### src/rtl/alu_pipe.sv
// Registered ALU with valid/ready handshakes, carry-chained ADC/SBC and bit-serial shifts (amt+1 cycles).
// ALU_SAT_EN enables signed saturating add/sub on ops 13/14; otherwise ops 13-15 are reserved.
module alu_pipe #(
  parameter int WIDTH = 8
) (
  input  logic             clk,
  input  logic             rst_n,
  input  logic             in_valid,
  output logic             in_ready,
  input  logic [WIDTH-1:0] A,
  input  logic [WIDTH-1:0] B,
  input  logic [3:0]       Op,
  output logic             out_valid,
  input  logic             out_ready,
  output logic [WIDTH-1:0] Out,
  output logic             C_Out,
  output logic             Overflow,
  output logic             Negative,
  output logic             Zero,
  output logic             Illegal
);

  localparam int SHW = $clog2(WIDTH);
  localparam logic [WIDTH-1:0] SMAX = {1'b0, {(WIDTH-1){1'b1}}};
  localparam logic [WIDTH-1:0] SMIN = {1'b1, {(WIDTH-1){1'b0}}};

  typedef enum logic [1:0] {IDLE, SHIFT, HOLD} state_t;

  state_t           state_q;
  logic             alive_q;
  logic             cf_q;
  logic [WIDTH-1:0] out_q;
  logic             c_q, ov_q, neg_q, zero_q, ill_q;
  logic [SHW-1:0]   cnt_q;
  logic [1:0]       shop_q;

  logic             accept;
  logic [SHW-1:0]   amt;
  logic [WIDTH-1:0] add_b;
  logic             add_cin;
  logic [WIDTH:0]   add_sum;
  logic             add_ov;
  logic [WIDTH-1:0] res;
  logic             res_c, res_ov, res_ill, go_shift;
  logic [WIDTH-1:0] sh_nxt;
  logic             sh_c;

  assign in_ready = alive_q && (state_q == IDLE || (state_q == HOLD && out_ready));
  assign accept   = in_valid && in_ready;
  assign amt      = B[SHW-1:0];

  // Subtractions share the adder as A + ~B + cin so C_Out reads as no-borrow.
  always_comb begin
    add_b   = B;
    add_cin = 1'b0;
    case (Op)
      4'd1, 4'd14: begin add_b = ~B; add_cin = 1'b1; end
      4'd2:        begin add_b = '0; add_cin = 1'b1; end
      4'd8:        add_cin = cf_q;
      4'd9:        begin add_b = ~B; add_cin = cf_q; end
      default: ;
    endcase
  end

  assign add_sum = {1'b0, A} + {1'b0, add_b} + {{WIDTH{1'b0}}, add_cin};
  assign add_ov  = (A[WIDTH-1] == add_b[WIDTH-1]) && (add_sum[WIDTH-1] != A[WIDTH-1]);

  always_comb begin
    res      = '0;
    res_c    = 1'b0;
    res_ov   = 1'b0;
    res_ill  = 1'b0;
    go_shift = 1'b0;
    case (Op)
      4'd0, 4'd1, 4'd2, 4'd8, 4'd9: begin
        res    = add_sum[WIDTH-1:0];
        res_c  = add_sum[WIDTH];
        res_ov = add_ov;
      end
      4'd3: res = A;
      4'd4: res = A & B;
      4'd5: res = A | B;
      4'd6: res = A ^ B;
      4'd7: res = ~A;
      4'd10, 4'd11, 4'd12: begin
        res      = A;
        go_shift = (amt != '0);
      end
`ifdef ALU_SAT_EN
      4'd13, 4'd14: begin
        res    = add_ov ? (A[WIDTH-1] ? SMIN : SMAX) : add_sum[WIDTH-1:0];
        res_ov = add_ov;
      end
`endif
      default: res_ill = 1'b1;
    endcase
  end

  // shop_q holds Op[1:0]: 2'b10 SHL, 2'b11 SHR, 2'b00 ASR.
  always_comb begin
    case (shop_q)
      2'b10:   begin sh_nxt = {out_q[WIDTH-2:0], 1'b0};         sh_c = out_q[WIDTH-1]; end
      2'b11:   begin sh_nxt = {1'b0, out_q[WIDTH-1:1]};         sh_c = out_q[0];       end
      default: begin sh_nxt = {out_q[WIDTH-1], out_q[WIDTH-1:1]}; sh_c = out_q[0];     end
    endcase
  end

  always_ff @(posedge clk or negedge rst_n) begin
    if (!rst_n) begin
      state_q <= IDLE;
      alive_q <= 1'b0;
      cf_q    <= 1'b0;
      out_q   <= '0;
      c_q     <= 1'b0;
      ov_q    <= 1'b0;
      neg_q   <= 1'b0;
      zero_q  <= 1'b0;
      ill_q   <= 1'b0;
      cnt_q   <= '0;
      shop_q  <= 2'b00;
    end else begin
      alive_q <= 1'b1;
      case (state_q)
        SHIFT: begin
          out_q <= sh_nxt;
          cnt_q <= cnt_q - SHW'(1);
          if (cnt_q == SHW'(1)) begin
            state_q <= HOLD;
            c_q     <= sh_c;
            cf_q    <= sh_c;
            ov_q    <= 1'b0;
            neg_q   <= sh_nxt[WIDTH-1];
            zero_q  <= (sh_nxt == '0);
            ill_q   <= 1'b0;
          end
        end
        default: begin
          if (accept) begin
            if (go_shift) begin
              state_q <= SHIFT;
              out_q   <= A;
              cnt_q   <= amt;
              shop_q  <= Op[1:0];
            end else begin
              state_q <= HOLD;
              out_q   <= res;
              c_q     <= res_c;
              cf_q    <= res_c;
              ov_q    <= res_ov;
              neg_q   <= res[WIDTH-1];
              zero_q  <= (res == '0);
              ill_q   <= res_ill;
            end
          end else if (state_q == HOLD && out_ready) begin
            state_q <= IDLE;
          end
        end
      endcase
    end
  end

  assign out_valid = (state_q == HOLD);
  assign Out       = out_q;
  assign C_Out     = c_q;
  assign Overflow  = ov_q;
  assign Negative  = neg_q;
  assign Zero      = zero_q;
  assign Illegal   = ill_q;

endmodule

### config.mk
export PLATFORM = ihp-sg13g2
export DESIGN_NAME = alu_pipe
export DESIGN_NICKNAME = d
export VERILOG_FILES = /design/src/rtl/alu_pipe.sv
export SDC_FILE = /design/constraint.sdc
export NUM_CORES = 1
export LEC_CHECK = 0
export BUFFER_PORTS_ARGS = -buffer_cell sg13g2_buf_2
export CORE_ASPECT_RATIO = 1.5
export CORE_UTILIZATION = 50
export CTS_BUF_LIST = sg13g2_buf_16
export DETAILED_ROUTE_END_ITERATION = 8
export PLACE_DENSITY_LB_ADDON = 0.1
export SETUP_SLACK_MARGIN = 0.1
export SLEW_MARGIN = 0
export SYNTH_ARGS = -nofsm -noshare
export SYNTH_HDL_FRONTEND = slang
export SYNTH_SLANG_ARGS = --single-unit
### constraint.sdc
create_clock -name clk -period 3.9 [get_ports clk]
set_input_delay 0.78 -clock clk [delete_from_list [all_inputs] [get_ports clk]]
set_output_delay 0.78 -clock clk [all_outputs]
set_load 0.02 [all_outputs]
### ihp-sg13g2_excerpts/config.mk
# From ihp-sg13g2/config.mk (excerpt)
# A value set with ?= is a default, which the design's own settings replace.
export DONT_USE_CELLS += \
sg13g2_lgcp_1 \
sg13g2_sighold \
sg13g2_slgcp_1 \
sg13g2_dfrbp_2
export CORE_MARGIN ?= 17.5
export PLACE_DENSITY ?= 0.65
export MIN_ROUTING_LAYER    ?= Metal2
export MAX_ROUTING_LAYER    ?= Metal5
### ihp-sg13g2_excerpts/tech.lef
# From ihp-sg13g2/lef/sg13g2_tech.lef (excerpt)
LAYER Metal2
  TYPE ROUTING ;
  DIRECTION VERTICAL ;
  PITCH 0.48 ;
  WIDTH 0.20 ;
END Metal2
LAYER Metal3
  TYPE ROUTING ;
  DIRECTION HORIZONTAL ;
  PITCH 0.42 ;
  WIDTH 0.20 ;
END Metal3
LAYER Metal4
  TYPE ROUTING ;
  DIRECTION VERTICAL ;
  PITCH 0.48 ;
  WIDTH 0.20 ;
END Metal4
LAYER Metal5
  TYPE ROUTING ;
  DIRECTION HORIZONTAL ;
  PITCH 0.42 ;
  WIDTH 0.20 ;
END Metal5
# From ihp-sg13g2/lef/sg13g2_stdcell.lef (excerpt)
SITE CoreSite
  CLASS CORE ;
  SIZE 0.48 BY 3.78 ;
END CoreSite
### ihp-sg13g2_excerpts/setRC.tcl
# From ihp-sg13g2/setRC.tcl (excerpt)
# kohm/um and pF/um, for estimates until the routed wires are extracted.
set_layer_rc -layer Metal2 -resistance 2.53519E-03 -capacitance 1.69121E-04
set_layer_rc -layer Metal3 -resistance 1.54329E-03 -capacitance 1.82832E-04
set_layer_rc -layer Metal4 -resistance 6.31424E-04 -capacitance 1.66454E-04
set_layer_rc -layer Metal5 -resistance 6.84051E-04 -capacitance 8.57431E-05
set_wire_rc -signal -resistance 2.07259E-03 -capacitance 1.73072E-04
set_wire_rc -clock -resistance 2.48603E-03 -capacitance 1.44812E-04
### ihp-sg13g2_excerpts/cells.lib
/* An excerpt, not the whole library; the values are those that the flow read. It holds, for a
   selection of cell families, the type with the most instances after synthesis of run 1. It also
   covers part of the worst setup path after synthesis of run 1. Some of that path's arcs have their
   delay table, with only the index points near the path's slews and loads. Of an arc's conditions,
   only those that set its delay on the path are kept. Other cells, attributes and tables are
   omitted. */
/* ihp-sg13g2/lib/sg13g2_stdcell_typ_1p20V_25C.lib */
library (sg13g2_stdcell_typ_1p20V_25C) {
  delay_model : table_lookup;
  capacitive_load_unit (1,pf);
  leakage_power_unit : "1pW";
  time_unit : "1ns";
  voltage_unit : "1V";
  nom_temperature : 25;
  nom_voltage : 1.2;
  operating_conditions (sg13g2_stdcell_typ_1p20V_25C) {
    process : 1;
    temperature : 25;
    voltage : 1.2;
  }
  lu_table_template (TIMING_DELAY_7x7ds1) {
    variable_1 : input_net_transition;
    variable_2 : total_output_net_capacitance;
  }
  cell (sg13g2_a21oi_1) {
    area : 9.072;
    cell_leakage_power : 114.477;
    pin (Y) {
      direction : "output";
      function : "!((A1*A2)+B1)";
      max_capacitance : 0.3;
    }
    pin (A1) {
      direction : "input";
      capacitance : 0.00301392;
    }
    pin (A2) {
      direction : "input";
      capacitance : 0.00304949;
    }
    pin (B1) {
      direction : "input";
      capacitance : 0.00287829;
    }
  }
  cell (sg13g2_a221oi_1) {
    area : 14.5152;
    pin (Y) {
      direction : "output";
      function : "!((A1*A2)+(B1*B2)+C1)";
      max_capacitance : 0.3;
      timing () {
        related_pin : "B2";
        timing_sense : negative_unate;
        timing_type : combinational;
        when : "(A1 * !A2 * B1 * !C1)";
        cell_rise (TIMING_DELAY_7x7ds1) {
          index_1 ("0.0186, 0.0966");
          index_2 ("0.001, 0.0234");
          values ( \
            "0.107336, 0.3069", \
            "0.136267, 0.33759" \
          );
        }
      }
    }
    pin (A1) {
      direction : "input";
      capacitance : 0.00296655;
    }
    pin (A2) {
      direction : "input";
      capacitance : 0.00300247;
    }
    pin (B1) {
      direction : "input";
      capacitance : 0.00292453;
    }
    pin (B2) {
      direction : "input";
      capacitance : 0.00302059;
    }
    pin (C1) {
      direction : "input";
      capacitance : 0.0028559;
    }
  }
  cell (sg13g2_buf_8) {
    area : 23.5872;
    pin (X) {
      direction : "output";
      function : "A";
      max_capacitance : 2.4;
      timing () {
        related_pin : "A";
        timing_sense : positive_unate;
        timing_type : combinational;
        cell_fall (TIMING_DELAY_7x7ds1) {
          index_1 ("0.0186, 0.0966");
          index_2 ("0.001, 0.1872, 0.312");
          values ( \
            "0.0630408, 0.128584, 0.164302", \
            "0.100198, 0.166951, 0.202729" \
          );
        }
      }
    }
    pin (A) {
      direction : "input";
      capacitance : 0.00856578;
    }
  }
  cell (sg13g2_mux2_1) {
    area : 18.144;
    cell_leakage_power : 246.339;
    pin (X) {
      direction : "output";
      function : "(!S*A0)+(S*A1)";
      max_capacitance : 0.3;
    }
    pin (A0) {
      direction : "input";
      capacitance : 0.00278055;
    }
    pin (A1) {
      direction : "input";
      capacitance : 0.00288461;
    }
    pin (S) {
      direction : "input";
      capacitance : 0.00505031;
    }
  }
  cell (sg13g2_nand2b_1) {
    area : 9.072;
    pin (Y) {
      direction : "output";
      function : "!(!A_N*B)";
      max_capacitance : 0.3;
      timing () {
        related_pin : "A_N";
        timing_sense : positive_unate;
        timing_type : combinational;
        cell_fall (TIMING_DELAY_7x7ds1) {
          index_1 ("0.0186, 0.0966");
          index_2 ("0.001, 0.0234");
          values ( \
            "0.0626503, 0.158686", \
            "0.0948581, 0.191487" \
          );
        }
      }
    }
    pin (A_N) {
      direction : "input";
      capacitance : 0.00224218;
    }
    pin (B) {
      direction : "input";
      capacitance : 0.00302537;
    }
  }
  cell (sg13g2_nand3_1) {
    area : 9.072;
    cell_leakage_power : 87.1848;
    pin (Y) {
      direction : "output";
      function : "!(A*B*C)";
      max_capacitance : 0.3;
    }
    pin (A) {
      direction : "input";
      capacitance : 0.00287977;
    }
    pin (B) {
      direction : "input";
      capacitance : 0.00300949;
    }
    pin (C) {
      direction : "input";
      capacitance : 0.00297917;
    }
  }
  cell (sg13g2_o21ai_1) {
    area : 9.072;
    cell_leakage_power : 126.64;
    pin (Y) {
      direction : "output";
      function : "!((A1+A2)*B1)";
      max_capacitance : 0.3;
      timing () {
        related_pin : "A2";
        timing_sense : negative_unate;
        timing_type : combinational;
        cell_rise (TIMING_DELAY_7x7ds1) {
          index_1 ("0.0186, 0.0966, 0.174");
          index_2 ("0.001, 0.0234");
          values ( \
            "0.0584838, 0.216364", \
            "0.0878974, 0.251992", \
            "0.108542, 0.286795" \
          );
        }
      }
    }
    pin (A1) {
      direction : "input";
      capacitance : 0.00337155;
    }
    pin (A2) {
      direction : "input";
      capacitance : 0.0033406;
    }
    pin (B1) {
      direction : "input";
      capacitance : 0.00320963;
    }
  }
}
Use of the excerpt's cells after synthesis of run 1
{"lib_cell": "o21ai_1", "n": 46, "total_area_um2": 417.3}
{"lib_cell": "nand3_1", "n": 29, "total_area_um2": 263.1}
{"lib_cell": "a21oi_1", "n": 26, "total_area_um2": 235.9}
{"lib_cell": "nand2b_1", "n": 26, "total_area_um2": 235.9}
{"lib_cell": "mux2_1", "n": 23, "total_area_um2": 417.3}
{"lib_cell": "a221oi_1", "n": 9, "total_area_um2": 130.6}
{"lib_cell": "buf_8", "n": 3, "total_area_um2": 70.8}
{"lib_cell": "types not in the excerpt (25)", "n": 223, "total_area_um2": 2902.2}
{"lib_cell": "total", "n": 385, "total_area_um2": 4673.1}

Cell delays on the worst setup path before layout of run 1
Ideal clock, no wire load.
{"block": "synth_launch", "kind": "input-to-reg", "port_arrival_ns": 0.7800}
{"lib_cell": "buf_8", "arc": "A to X", "edges": "fall to fall", "input_transition_ns": 0.0000, "load_pF": 0.0301, "arc_delay_ns": 0.0644}
{"lib_cell": "buf_8", "arc": "A to X", "edges": "fall to fall", "input_transition_ns": 0.0262, "load_pF": 0.0311, "arc_delay_ns": 0.0773}
{"lib_cell": "or3_1", "arc": "C to X", "edges": "fall to fall", "input_transition_ns": 0.0274, "load_pF": 0.0032, "arc_delay_ns": 0.1231}
{"lib_cell": "o21ai_1", "arc": "A2 to Y", "edges": "fall to rise", "input_transition_ns": 0.0348, "load_pF": 0.0029, "arc_delay_ns": 0.0783}
{"lib_cell": "a221oi_1", "arc": "C1 to Y", "edges": "rise to fall", "input_transition_ns": 0.0682, "load_pF": 0.0044, "arc_delay_ns": 0.0510}
{"lib_cell": "nand2b_1", "arc": "A_N to Y", "edges": "fall to fall", "input_transition_ns": 0.0739, "load_pF": 0.0111, "arc_delay_ns": 0.1291}
{"lib_cell": "a21o_1", "arc": "A1 to X", "edges": "fall to fall", "input_transition_ns": 0.0829, "load_pF": 0.0114, "arc_delay_ns": 0.1463}
{"lib_cell": "a21o_1", "arc": "A2 to X", "edges": "fall to fall", "input_transition_ns": 0.0520, "load_pF": 0.0087, "arc_delay_ns": 0.1362}
{"lib_cell": "a221oi_1", "arc": "B2 to Y", "edges": "fall to rise", "input_transition_ns": 0.0442, "load_pF": 0.0027, "arc_delay_ns": 0.1317}
{"lib_cell": "buf_2", "arc": "A to X", "edges": "rise to rise", "input_transition_ns": 0.1042, "load_pF": 0.0226, "arc_delay_ns": 0.1295}
{"lib_cell": "a22oi_1", "arc": "A1 to Y", "edges": "rise to fall", "input_transition_ns": 0.0594, "load_pF": 0.0026, "arc_delay_ns": 0.0681}
{"lib_cell": "or4_1", "arc": "A to X", "edges": "fall to fall", "input_transition_ns": 0.0509, "load_pF": 0.0089, "arc_delay_ns": 0.2278}
{"lib_cell": "or4_1", "arc": "A to X", "edges": "fall to fall", "input_transition_ns": 0.0608, "load_pF": 0.0029, "arc_delay_ns": 0.2079}
{"lib_cell": "a22oi_1", "arc": "B1 to Y", "edges": "fall to rise", "input_transition_ns": 0.0419, "load_pF": 0.0014, "arc_delay_ns": 0.0686}
{"block": "synth_capture", "arrival_time_ns": 2.4193, "required_ns": 3.7726, "path_slack_ns": 1.3533}

==> flow_metrics.env, run 1 <==
export IMPL_status="finished clean"
export IMPL_via_count=2951
export IMPL_post_route_period_util_pct=81.5
export IMPL_cp_start_kind="input pin"
export IMPL_synth_top_area_share_pct=22.0
export IMPL_fmax_ghz=0.315
export IMPL_grt_max_degree=9
export IMPL_dp_slack_ps=665
export IMPL_maxSlewHeadroom_pct=81.6
export IMPL_fin_nets=450
export IMPL_synth_distinct_cells=32
export IMPL_die_h_um=153
export IMPL_grt_overflow_total=0
export IMPL_required_ps=3900
export IMPL_insertion_delay_ps=130
export IMPL_dieWidth_um=114
export IMPL_dp_cells=419
export IMPL_critPathArrivalTime_ps=3170
export IMPL_rsz0062_at_grt="no"
export IMPL_fin_skew_ps=1.59
export IMPL_ant_nets=0
export IMPL_yosysWarnings=1
export IMPL_seq_area_frac_synth_pct=22.0
export IMPL_n_antenna_cell=0
export IMPL_cts_htree_levels=2
export IMPL_grt_pass1_vias=2777
export IMPL_synth_cells=385
export IMPL_mappedNetlistArea_um2=4670
export IMPL_leakage_nw=254
export IMPL_cts_clk_slew_worst_paths_ps=20
export IMPL_fin_setup_tns_ps=0
export IMPL_r2r_cells=11
export IMPL_cts_hold_fix_buffers=0
export IMPL_cts_resized=0
export IMPL_wirelength_mm=10.9
export IMPL_drv_slew=0
export IMPL_drtIter0Drc=186
export IMPL_final_hold_violation_count=0
export IMPL_rows=30
export IMPL_yosys_top_cells_area="dfrbpq_1 22%, mux2_1 8.9%, o21ai_1 8.9%"
export IMPL_place_congestion=0.495
export IMPL_hpwl_mm=8.66
export IMPL_end_kind="register"
export IMPL_antenna_found_initial=0
export IMPL_n_fill_cell=540
export IMPL_p_per_area_nw_per_um2=235
export IMPL_cts_tree="done"
export IMPL_cts_made_buffers=5
export IMPL_min_period_ps=3180
export IMPL_cap_viol_max_count=0
export IMPL_final_cell_mix="46 x o21ai_1, 38 x buf_2, 29 x nand2_1, 29 x nand3_1, 28 x buf_1"
export IMPL_synth_seq_cells=21
export IMPL_hold_slack_ps=279
export IMPL_fp_dieArea_um2=17500
export IMPL_final_common_cell="o21ai_1"
export IMPL_core_um2=8870
export IMPL_path_class="in -> reg"
export IMPL_start_util_pct=52.7
export IMPL_viasPerCell=6.91
export IMPL_min_path_type="reg -> reg"
export IMPL_drcViolationCount=0
export IMPL_drive_above_1_share_pct=11.5
export IMPL_hold_depth=2
export IMPL_ys_flop_type="dfrbpq_1"
export IMPL_ff_latch_area_um2=1030
export IMPL_final_cells=427
export IMPL_r2r_slack_ps=1520
export IMPL_cts_root_buf="buf_16"
export IMPL_tightest_slew_ps=462
export IMPL_grt_use_total_pct=8.71
export IMPL_grt_pass1_wl_mm=17.5
export IMPL_synth_avg_cell_area_um2=12.1
export IMPL_n_tap_cell=0
export IMPL_yosys_area_top_type="dfrbpq_1"
export IMPL_portBuffers=38
export IMPL_drv_fanout=0
export IMPL_ioPinCount=39
export IMPL_fin_ws_ps=723
export IMPL_synth_net_count=409
export IMPL_multi_input_area_um2=3230
export IMPL_first_pass_iters=4
export IMPL_cts_sinks=21
export IMPL_vdd_drop_max_mv=1.72
export IMPL_areaGrowthSynthToFinish_pct=10.2
export IMPL_total_power_w=0.00121
export IMPL_crit_fanout=8
export IMPL_setup_violations_final=0
export IMPL_wire_per_inst_um=25.5
export IMPL_cts_buffer_depth=2
export IMPL_cts_setup_buffers=0
-- through the flow --
step | area (um2) | util [%]
global route | 5150 | 58.1
detailed placement | 4910 | 55.3
global placement | 4910 | 55.3
floorplan | 4670 | -
finish | 5150 | 58.1
CTS | 5150 | 58.1
-- worst max-delay path, stage by stage --
cell and delay [ps]:
buf_2 60, buf_1 180, buf_1 210, nor2_2 90, mux2_1 120, a22oi_1 90
o21ai_1 150, a221oi_1 240, nor3_1 100, a221oi_1 420, a22oi_1 160, or4_1 260
or4_1 220, a22oi_1 100
-- kinds of logic (layout without fill, tap and decap cells) --
| group | after synthesis | in the layout | share of synthesized area (%) |
|---|---|---|---|
| AOI/OAI and AO/OA | 111 | 111 | 24.1 |
| xor gates and xnor gates | 9 | 9 | 2.80 |
| buffers and inverters | 50 | 92 | 8.77 |
| DFF | 21 | 21 | 22.0 |
| muxes | 23 | 23 | 8.93 |
| other | 1 | 1 | 0.155 |
| and+or+nand+nor | 170 | 170 | 33.2 |
-- cell usage after synthesis (2+ instances only) --
cell type	number
o21ai_1	46
nand2_1	29
nand3_1	29
a21oi_1	26
nand2b_1	26
mux2_1	23
nor2_1	22
a22oi_1	21
buf_1	21
dfrbpq_1	21
inv_1	18
nor3_1	11
a221oi_1	9
a21o_1	8
and2_1	8
nor4_1	8
nand3b_1	7
xnor2_1	7
or2_1	6
buf_2	5
nor2b_1	5
or3_1	4
or4_1	4
and3_1	3
buf_4	3
buf_8	3
nand4_1	3
nor2_2	3
nand2_2	2
xor2_1	2
-- final cells by class --
type                            instances  area share [%]
Multi-Input combinational cell        313            62.6
Sequential cell                        21            20.0
Timing Repair Buffer                   66            10.6
Clock buffer                            5            4.40
Inverter                               18            1.90
Clock inverter                          3           0.317
Tie cell                                1           0.141
-- flip-flops by register name, summed over array words and instances, names as in the netlist --
signal / cells
Illegal: 1
Negative: 1
Out: 8
shop_q: 2
state_q: 2
Overflow: 1
Zero: 1
C_Out: 1
alive_q: 1
cnt_q: 3
-- report_power, final --
group / switching (W) / internal [W]
clock: 0.0000703 / 0.000189
combinational: 0.000269 / 0.000202
sequential: 0.0000576 / 0.000423
total: 0.000397 / 0.000814
-- routing by layer --
layer	up-vias	GRT usage, %	wire length (um)
Metal1	1469	-	-
Metal2	1360	24.0	5880
Metal3	122	11.6	4210
Metal4	0	0.472	781
Metal5	-	0	0
-- worst paths after layout --
path | startpoint | to
worst max-delay path | Op[0] | Zero$_DFFE_PN0P_
worst min-delay path | Overflow$_DFFE_PN0P_ | Overflow$_DFFE_PN0P_
worst max register to register | C_Out$_DFFE_PN0P_ | Zero$_DFFE_PN0P_
worst min register to register | Overflow$_DFFE_PN0P_ | Overflow$_DFFE_PN0P_
max in group asynchronous | rst_n | Out[5]$_DFFE_PN0P_
min in group asynchronous | rst_n | cnt_q[2]$_DFFE_PN0P_
Power figures use the tool's default switching activity.
==> run 2: changes to the inputs <==
- clock period: 3.9 -> 3.17 ns (I/O delays scaled with it)
==> flow_metrics.env, run 2 (same netlist as run 1, synthesis figures left out) <==
export IMPL_status="finished clean"
export IMPL_cts_setup_buffers=0
export IMPL_cts_tree="done"
export IMPL_critPathArrivalTime_ps=2730
export IMPL_path_class="in -> reg"
export IMPL_wire_per_inst_um=24.2
export IMPL_grt_pass1_wl_mm=16.8
export IMPL_largest_register_ffs=8
export IMPL_holdCritStartpoint="Overflow$_DFFE_PN0P_"
export IMPL_core_um2=8870
export IMPL_antenna_found_initial=0
export IMPL_tightest_slew_ps=383
export IMPL_cap_viol_max_count=0
export IMPL_r2r_end="Zero$_DFFE_PN0P_"
export IMPL_end_kind="register"
export IMPL_die_h_um=153
export IMPL_p_int_w=0.00100
export IMPL_hpwl_mm=8.55
export IMPL_start_util_pct=52.7
export IMPL_grt_max_degree=9
export IMPL_first_pass_iters=4
export IMPL_cts_hold_fix_buffers=0
export IMPL_n_tap_cell=0
export IMPL_switching_share_pct=32.3
export IMPL_n_antenna_cell=0
export IMPL_ioPinCount=39
export IMPL_min_period_ps=2720
export IMPL_rows=30
export IMPL_min_path_type="reg -> reg"
export IMPL_fp_dieArea_um2=17500
export IMPL_rsz0062_at_grt="no"
export IMPL_drtIter0Drc=233
export IMPL_r2r_slack_ps=1060
export IMPL_drv_slew=0
export IMPL_ant_nets=0
export IMPL_fin_setup_tns_ps=0
export IMPL_post_route_period_util_pct=86.0
export IMPL_portBuffers=38
export IMPL_drcViolationCount=0
export IMPL_areaGrowthSynthToFinish_pct=10.6
export IMPL_fin_nets=452
export IMPL_r2r_start="C_Out$_DFFE_PN0P_"
export IMPL_p_per_area_nw_per_um2=286
export IMPL_final_cell_mix="46 x o21ai_1, 39 x buf_2, 29 x nand2_1, 29 x nand3_1, 29 x buf_1"
export IMPL_switching_power_w=0.000478
export IMPL_fmax_ghz=0.367
export IMPL_vdd_drop_max_mv=1.50
export IMPL_cts_clk_slew_worst_paths_ps=20
export IMPL_drive_above_1_share_pct=11.7
export IMPL_r2r_cells=11
export IMPL_cp_start_kind="input pin"
export IMPL_insertion_delay_ps=130
export IMPL_fin_skew_ps=1.87
export IMPL_via_count=2912
export IMPL_cts_sinks=21
export IMPL_place_congestion=0.472
export IMPL_wirelength_mm=10.4
export IMPL_grt_use_total_pct=8.30
export IMPL_p_comb_share_pct=38.9
export IMPL_drv_fanout=0
export IMPL_grt_overflow_total=0
export IMPL_cts_made_buffers=5
export IMPL_seq_power_share_pct=39.7
export IMPL_total_power_w=0.00148
export IMPL_cts_htree_levels=2
export IMPL_viasPerCell=6.79
export IMPL_hold_slack_ps=278
export IMPL_grt_pass1_vias=2706
export IMPL_pwr_share_clk_pct=21.5
export IMPL_final_common_cell="o21ai_1"
export IMPL_setup_violations_final=0
export IMPL_final_hold_violation_count=0
export IMPL_required_ps=3180
export IMPL_hold_end="Overflow$_DFFE_PN0P_"
export IMPL_cts_buffer_depth=2
export IMPL_crit_fanout=8
export IMPL_cts_root_buf="buf_16"
export IMPL_maxSlewHeadroom_pct=84.7
export IMPL_cts_resized=0
export IMPL_dieWidth_um=114
export IMPL_leakage_nw=253
export IMPL_hold_depth=2
run 2: changes by cell type in the layout (fill, tap and decap cells not counted), sizes merged:
cell | previous run | this run
buf | 71 | 73
run 2: cell type report:
class	count	area, um2
Clock buffer	5	227
Tie cell	1	7.26
Clock inverter	3	16.3
Inverter	18	98.0
Sequential cell	21	1030
Multi-Input combinational cell	313	3230
Fill cell	536	3700
Timing Repair Buffer	68	564
run 2: power by group through the flow:
stage                     combinational, W  clock (W)  sequential [W]
after detailed placement          0.000573          0        0.000590
after CTS                         0.000577   0.000320        0.000589
after global placement            0.000569          0        0.000589
after floorplan                   0.000386          0        0.000608
final                             0.000575   0.000318        0.000587
after global routing              0.000638   0.000332        0.000600
run 2: critical path: stages:
cell and delay [ps]:
buf_2 110, buf_1 200, nand2_2 100, a21oi_2 160
mux2_1 140, o21ai_1 130, a221oi_1 270, nor3_1 100
a221oi_1 230, buf_1 170, a21oi_1 100, o21ai_1 130
mux2_1 190, o21ai_1 70
run 2: how the worst max path moves through the flow:
stage | from | to | slack (ps) | cells after the start
after floorplan | Op[0] | Zero$_DFFE_PN0P_ | 770 | 14
after global placement | Op[1] | Zero$_DFFE_PN0P_ | 340 | 13
after detailed placement | Op[1] | Zero$_DFFE_PN0P_ | 320 | 13
after CTS | Op[1] | Zero$_DFFE_PN0P_ | 460 | 13
after global routing | Op[1] | Overflow$_DFFE_PN0P_ | 200 | 14
final | Op[1] | Overflow$_DFFE_PN0P_ | 450 | 14
run 2: stage by stage:
step                      worst slack (ps)  instance area, um2  util (%)  cells
final                                  445                5170      58.3    429
after floorplan                        769                4670         -    385
after CTS                              464                5170      58.3    429
after global routing                   204                5170      58.3    429
after detailed placement               319                4930      55.5    421
after global placement                 338                4930      55.5    421
run 2: layer usage:
metal   wire length (um)  track usage, %  part of all wire (%)  vias up
Metal2              5620            23.0                    54     1318
Metal5                 0               0                     0        -
Metal1                 -               -                     -     1476
Metal4               702               0                   6.8        0
Metal3              4050            11.3                    39      118
==> run 3: changes to the inputs <==
- ABC_AREA: default -> 1
- CORE_MARGIN: default -> 20
- RECOVER_POWER: default -> 100
==> flow_metrics.env, run 3 <==
export IMPL_r2r_slack_ps=1280
export IMPL_cts_buffer_depth=2
export IMPL_r2r_end="Zero$_DFFE_PN0P_"
export IMPL_grt_use_total_pct=6.91
export IMPL_mappedNetlistArea_um2=3610
export IMPL_rsz0062_at_grt="no"
export IMPL_end_kind="register"
export IMPL_first_pass_iters=4
export IMPL_post_route_period_util_pct=81.3
export IMPL_min_path_type="reg -> reg"
export IMPL_setup_violations_final=0
export IMPL_drtIter0Drc=130
export IMPL_synth_most_common_cell="nand2_1"
export IMPL_design_area_um2=4190
export IMPL_yosys_top_cells_area="dfrbpq_1 28%, nand2_1 15%, o21ai_1 9.5%"
export IMPL_fin_setup_tns_ps=0
export IMPL_cts_root_buf="buf_16"
export IMPL_synth_cells=335
export IMPL_dieWidth_um=109
export IMPL_crit_top_cell="nand3_1"
export IMPL_required_ps=3180
export IMPL_fin_nets=408
export IMPL_rows=26
export IMPL_drv_slew=0
export IMPL_r2r_cells=14
export IMPL_largest_register_ffs=8
export IMPL_core_um2=6790
export IMPL_fp_dieArea_um2=15800
export IMPL_hpwl_mm=6.39
export IMPL_wire_per_inst_um=19.4
export IMPL_leakage_nw=176
export IMPL_grt_max_degree=9
export IMPL_grt_overflow_total=0
export IMPL_via_count=2250
export IMPL_cap_viol_max_count=0
export IMPL_crit_fanout=7
export IMPL_ioPinCount=39
export IMPL_synth_common_cells="76 x nand2_1, 48 x inv_1, 38 x o21ai_1"
export IMPL_wirelength_mm=7.47
export IMPL_final_cell_mix="77 x nand2_1, 52 x inv_1, 38 x o21ai_1"
export IMPL_cts_hold_fix_buffers=0
export IMPL_post_dp_cell_area_um2=3990
export IMPL_path_class="in -> reg"
export IMPL_critPathTopFamily="simple AND/OR/NAND/NOR gates"
export IMPL_n_antenna_cell=0
export IMPL_cp_start_kind="input pin"
export IMPL_crit_buf_inv=2
export IMPL_die_h_um=144
export IMPL_start_util_pct=53.2
export IMPL_portBuffers=38
export IMPL_cpMaxStageDelayCell="nand2_2"
export IMPL_viasPerCell=5.84
export IMPL_fin_skew_ps=1.46
export IMPL_cp_cell_sequence="buf_1, inv_1, nand2_1, nor2b_1, nor2b_1, nand2_2, nand2_2, nand3_1, nand2_1, nor2b_2, nor2b_2, nand2_2, nand3_1, nand3_1, nand3_1, nand3_1, nand2_2, nand2_1, nand3_1, nand3_1, nand3_1, nand2_1"
export IMPL_yosysWarnings=1
export IMPL_p_per_area_nw_per_um2=309
export IMPL_cts_sinks=21
export IMPL_synth_distinct_cells=25
export IMPL_grt_pass1_vias=2259
export IMPL_status="finished clean"
export IMPL_areaGrowthSynthToFinish_pct=15.8
export IMPL_antenna_found_initial=0
export IMPL_ant_nets=0
export IMPL_min_period_ps=2580
export IMPL_seq_area_frac_synth_pct=28.5
export IMPL_maxSlewHeadroom_pct=84.5
export IMPL_total_power_w=0.00129
export IMPL_cts_setup_buffers=0
export IMPL_startpoint="Op[0]"
export IMPL_tightest_slew_ps=388
export IMPL_crit_cells=22
export IMPL_synth_seq_cells=21
export IMPL_vdd_drop_max_mv=1.77
export IMPL_cts_htree_levels=2
export IMPL_cts_clk_slew_worst_paths_ps=20
export IMPL_r2r_start="state_q[1]$_DFFE_PN0P_"
export IMPL_drcViolationCount=0
export IMPL_yosys_area_top_type="dfrbpq_1"
export IMPL_final_hold_violation_count=0
export IMPL_grt_pass1_wl_mm=12.9
export IMPL_ys_flop_type="dfrbpq_1"
export IMPL_synth_avg_cell_area_um2=10.8
export IMPL_critPathArrivalTime_ps=2590
export IMPL_cts_made_buffers=5
export IMPL_drive_above_1_share_pct=9.61
export IMPL_drv_fanout=0
export IMPL_critPathCapture="Negative$_DFFE_PN0P_"
export IMPL_cts_resized=0
export IMPL_fmax_ghz=0.388
export IMPL_insertion_delay_ps=130
export IMPL_cts_tree="done"
export IMPL_place_congestion=0.514
export IMPL_dp_slack_ps=653
export IMPL_synth_net_count=359
export IMPL_hold_slack_ps=290
export IMPL_slowest_delay_ps=160
export IMPL_synth_top_area_share_pct=28.5
export IMPL_fin_ws_ps=592
export IMPL_n_tap_cell=0
export IMPL_final_common_cell="nand2_1"
[run 3: worst min path at each step]
stage                          startpoint                     to  slack [ps]  cells past startpoint
finish               Negative$_DFFE_PN0P_   Negative$_DFFE_PN0P_         290                      2
global route         Negative$_DFFE_PN0P_   Negative$_DFFE_PN0P_         320                      2
CTS                  Negative$_DFFE_PN0P_   Negative$_DFFE_PN0P_         300                      2
detailed placement   Negative$_DFFE_PN0P_   Negative$_DFFE_PN0P_         290                      2
global placement     Negative$_DFFE_PN0P_   Negative$_DFFE_PN0P_         280                      2
floorplan           shop_q[0]$_DFFE_PN0P_  shop_q[0]$_DFFE_PN0P_         280                      2
[run 3: worst reg2reg max path, stage by stage, from the launching register on]
cell,delay (ps)
dfrbpq_1,170
inv_1,60
o21ai_1,60
nor2_1,80
nand2_1,160
inv_1,130
nor2_1,70
inv_1,100
a21oi_1,50
nor2b_1,80
inv_1,70
nor3_1,320
inv_1,240
a21oi_1,120
a21oi_1,80
[run 3: power by group]
group / switching (W) / internal, W
combinational: 0.000262 / 0.000157
sequential: 0.0000490 / 0.000513
clock: 0.0000810 / 0.000232
total: 0.000392 / 0.000902
[run 3: metrics by stage]
stage,instances,util (%)
6_report,385,61.6
5_1_grt,385,61.6
4_1_cts,385,62.3
3_5_place_dp,377,58.7
3_3_place_gp,377,58.7
2_1_floorplan,335,-
[run 3: metal layers]
metal | vias up | GRT usage (%) | wire length (um)
Metal1 | 1212 | - | -
Metal2 | 969 | 18.6 | 4090
Metal3 | 69 | 9.98 | 3030
Metal4 | 0 | 0.119 | 338
Metal5 | - | 0 | 0
[run 3: logic make-up (layout without fill, tap and decap cells)]
| family | after synthesis | after routing | synth area share [%] |
|---|---|---|---|
| compound gates | 79 | 79 | 20.5 |
| xor+xnor | 2 | 2 | 0.803 |
| buf+inv | 54 | 104 | 8.64 |
| flops | 21 | 21 | 28.5 |
| mux | 3 | 3 | 1.51 |
| other cells | 1 | 1 | 0.201 |
| simple gates | 175 | 175 | 39.9 |
[run 3: cell type report]
cell class / count / area [um2]
repair buffers: 46 / 370
flip-flops and latches: 21 / 1030
clock buffers: 5 / 227
clock inverters: 3 / 16.3
multi-input cells: 259 / 2260
inverters: 50 / 278
fillers: 423 / 2610
tie cells: 1 / 7.26
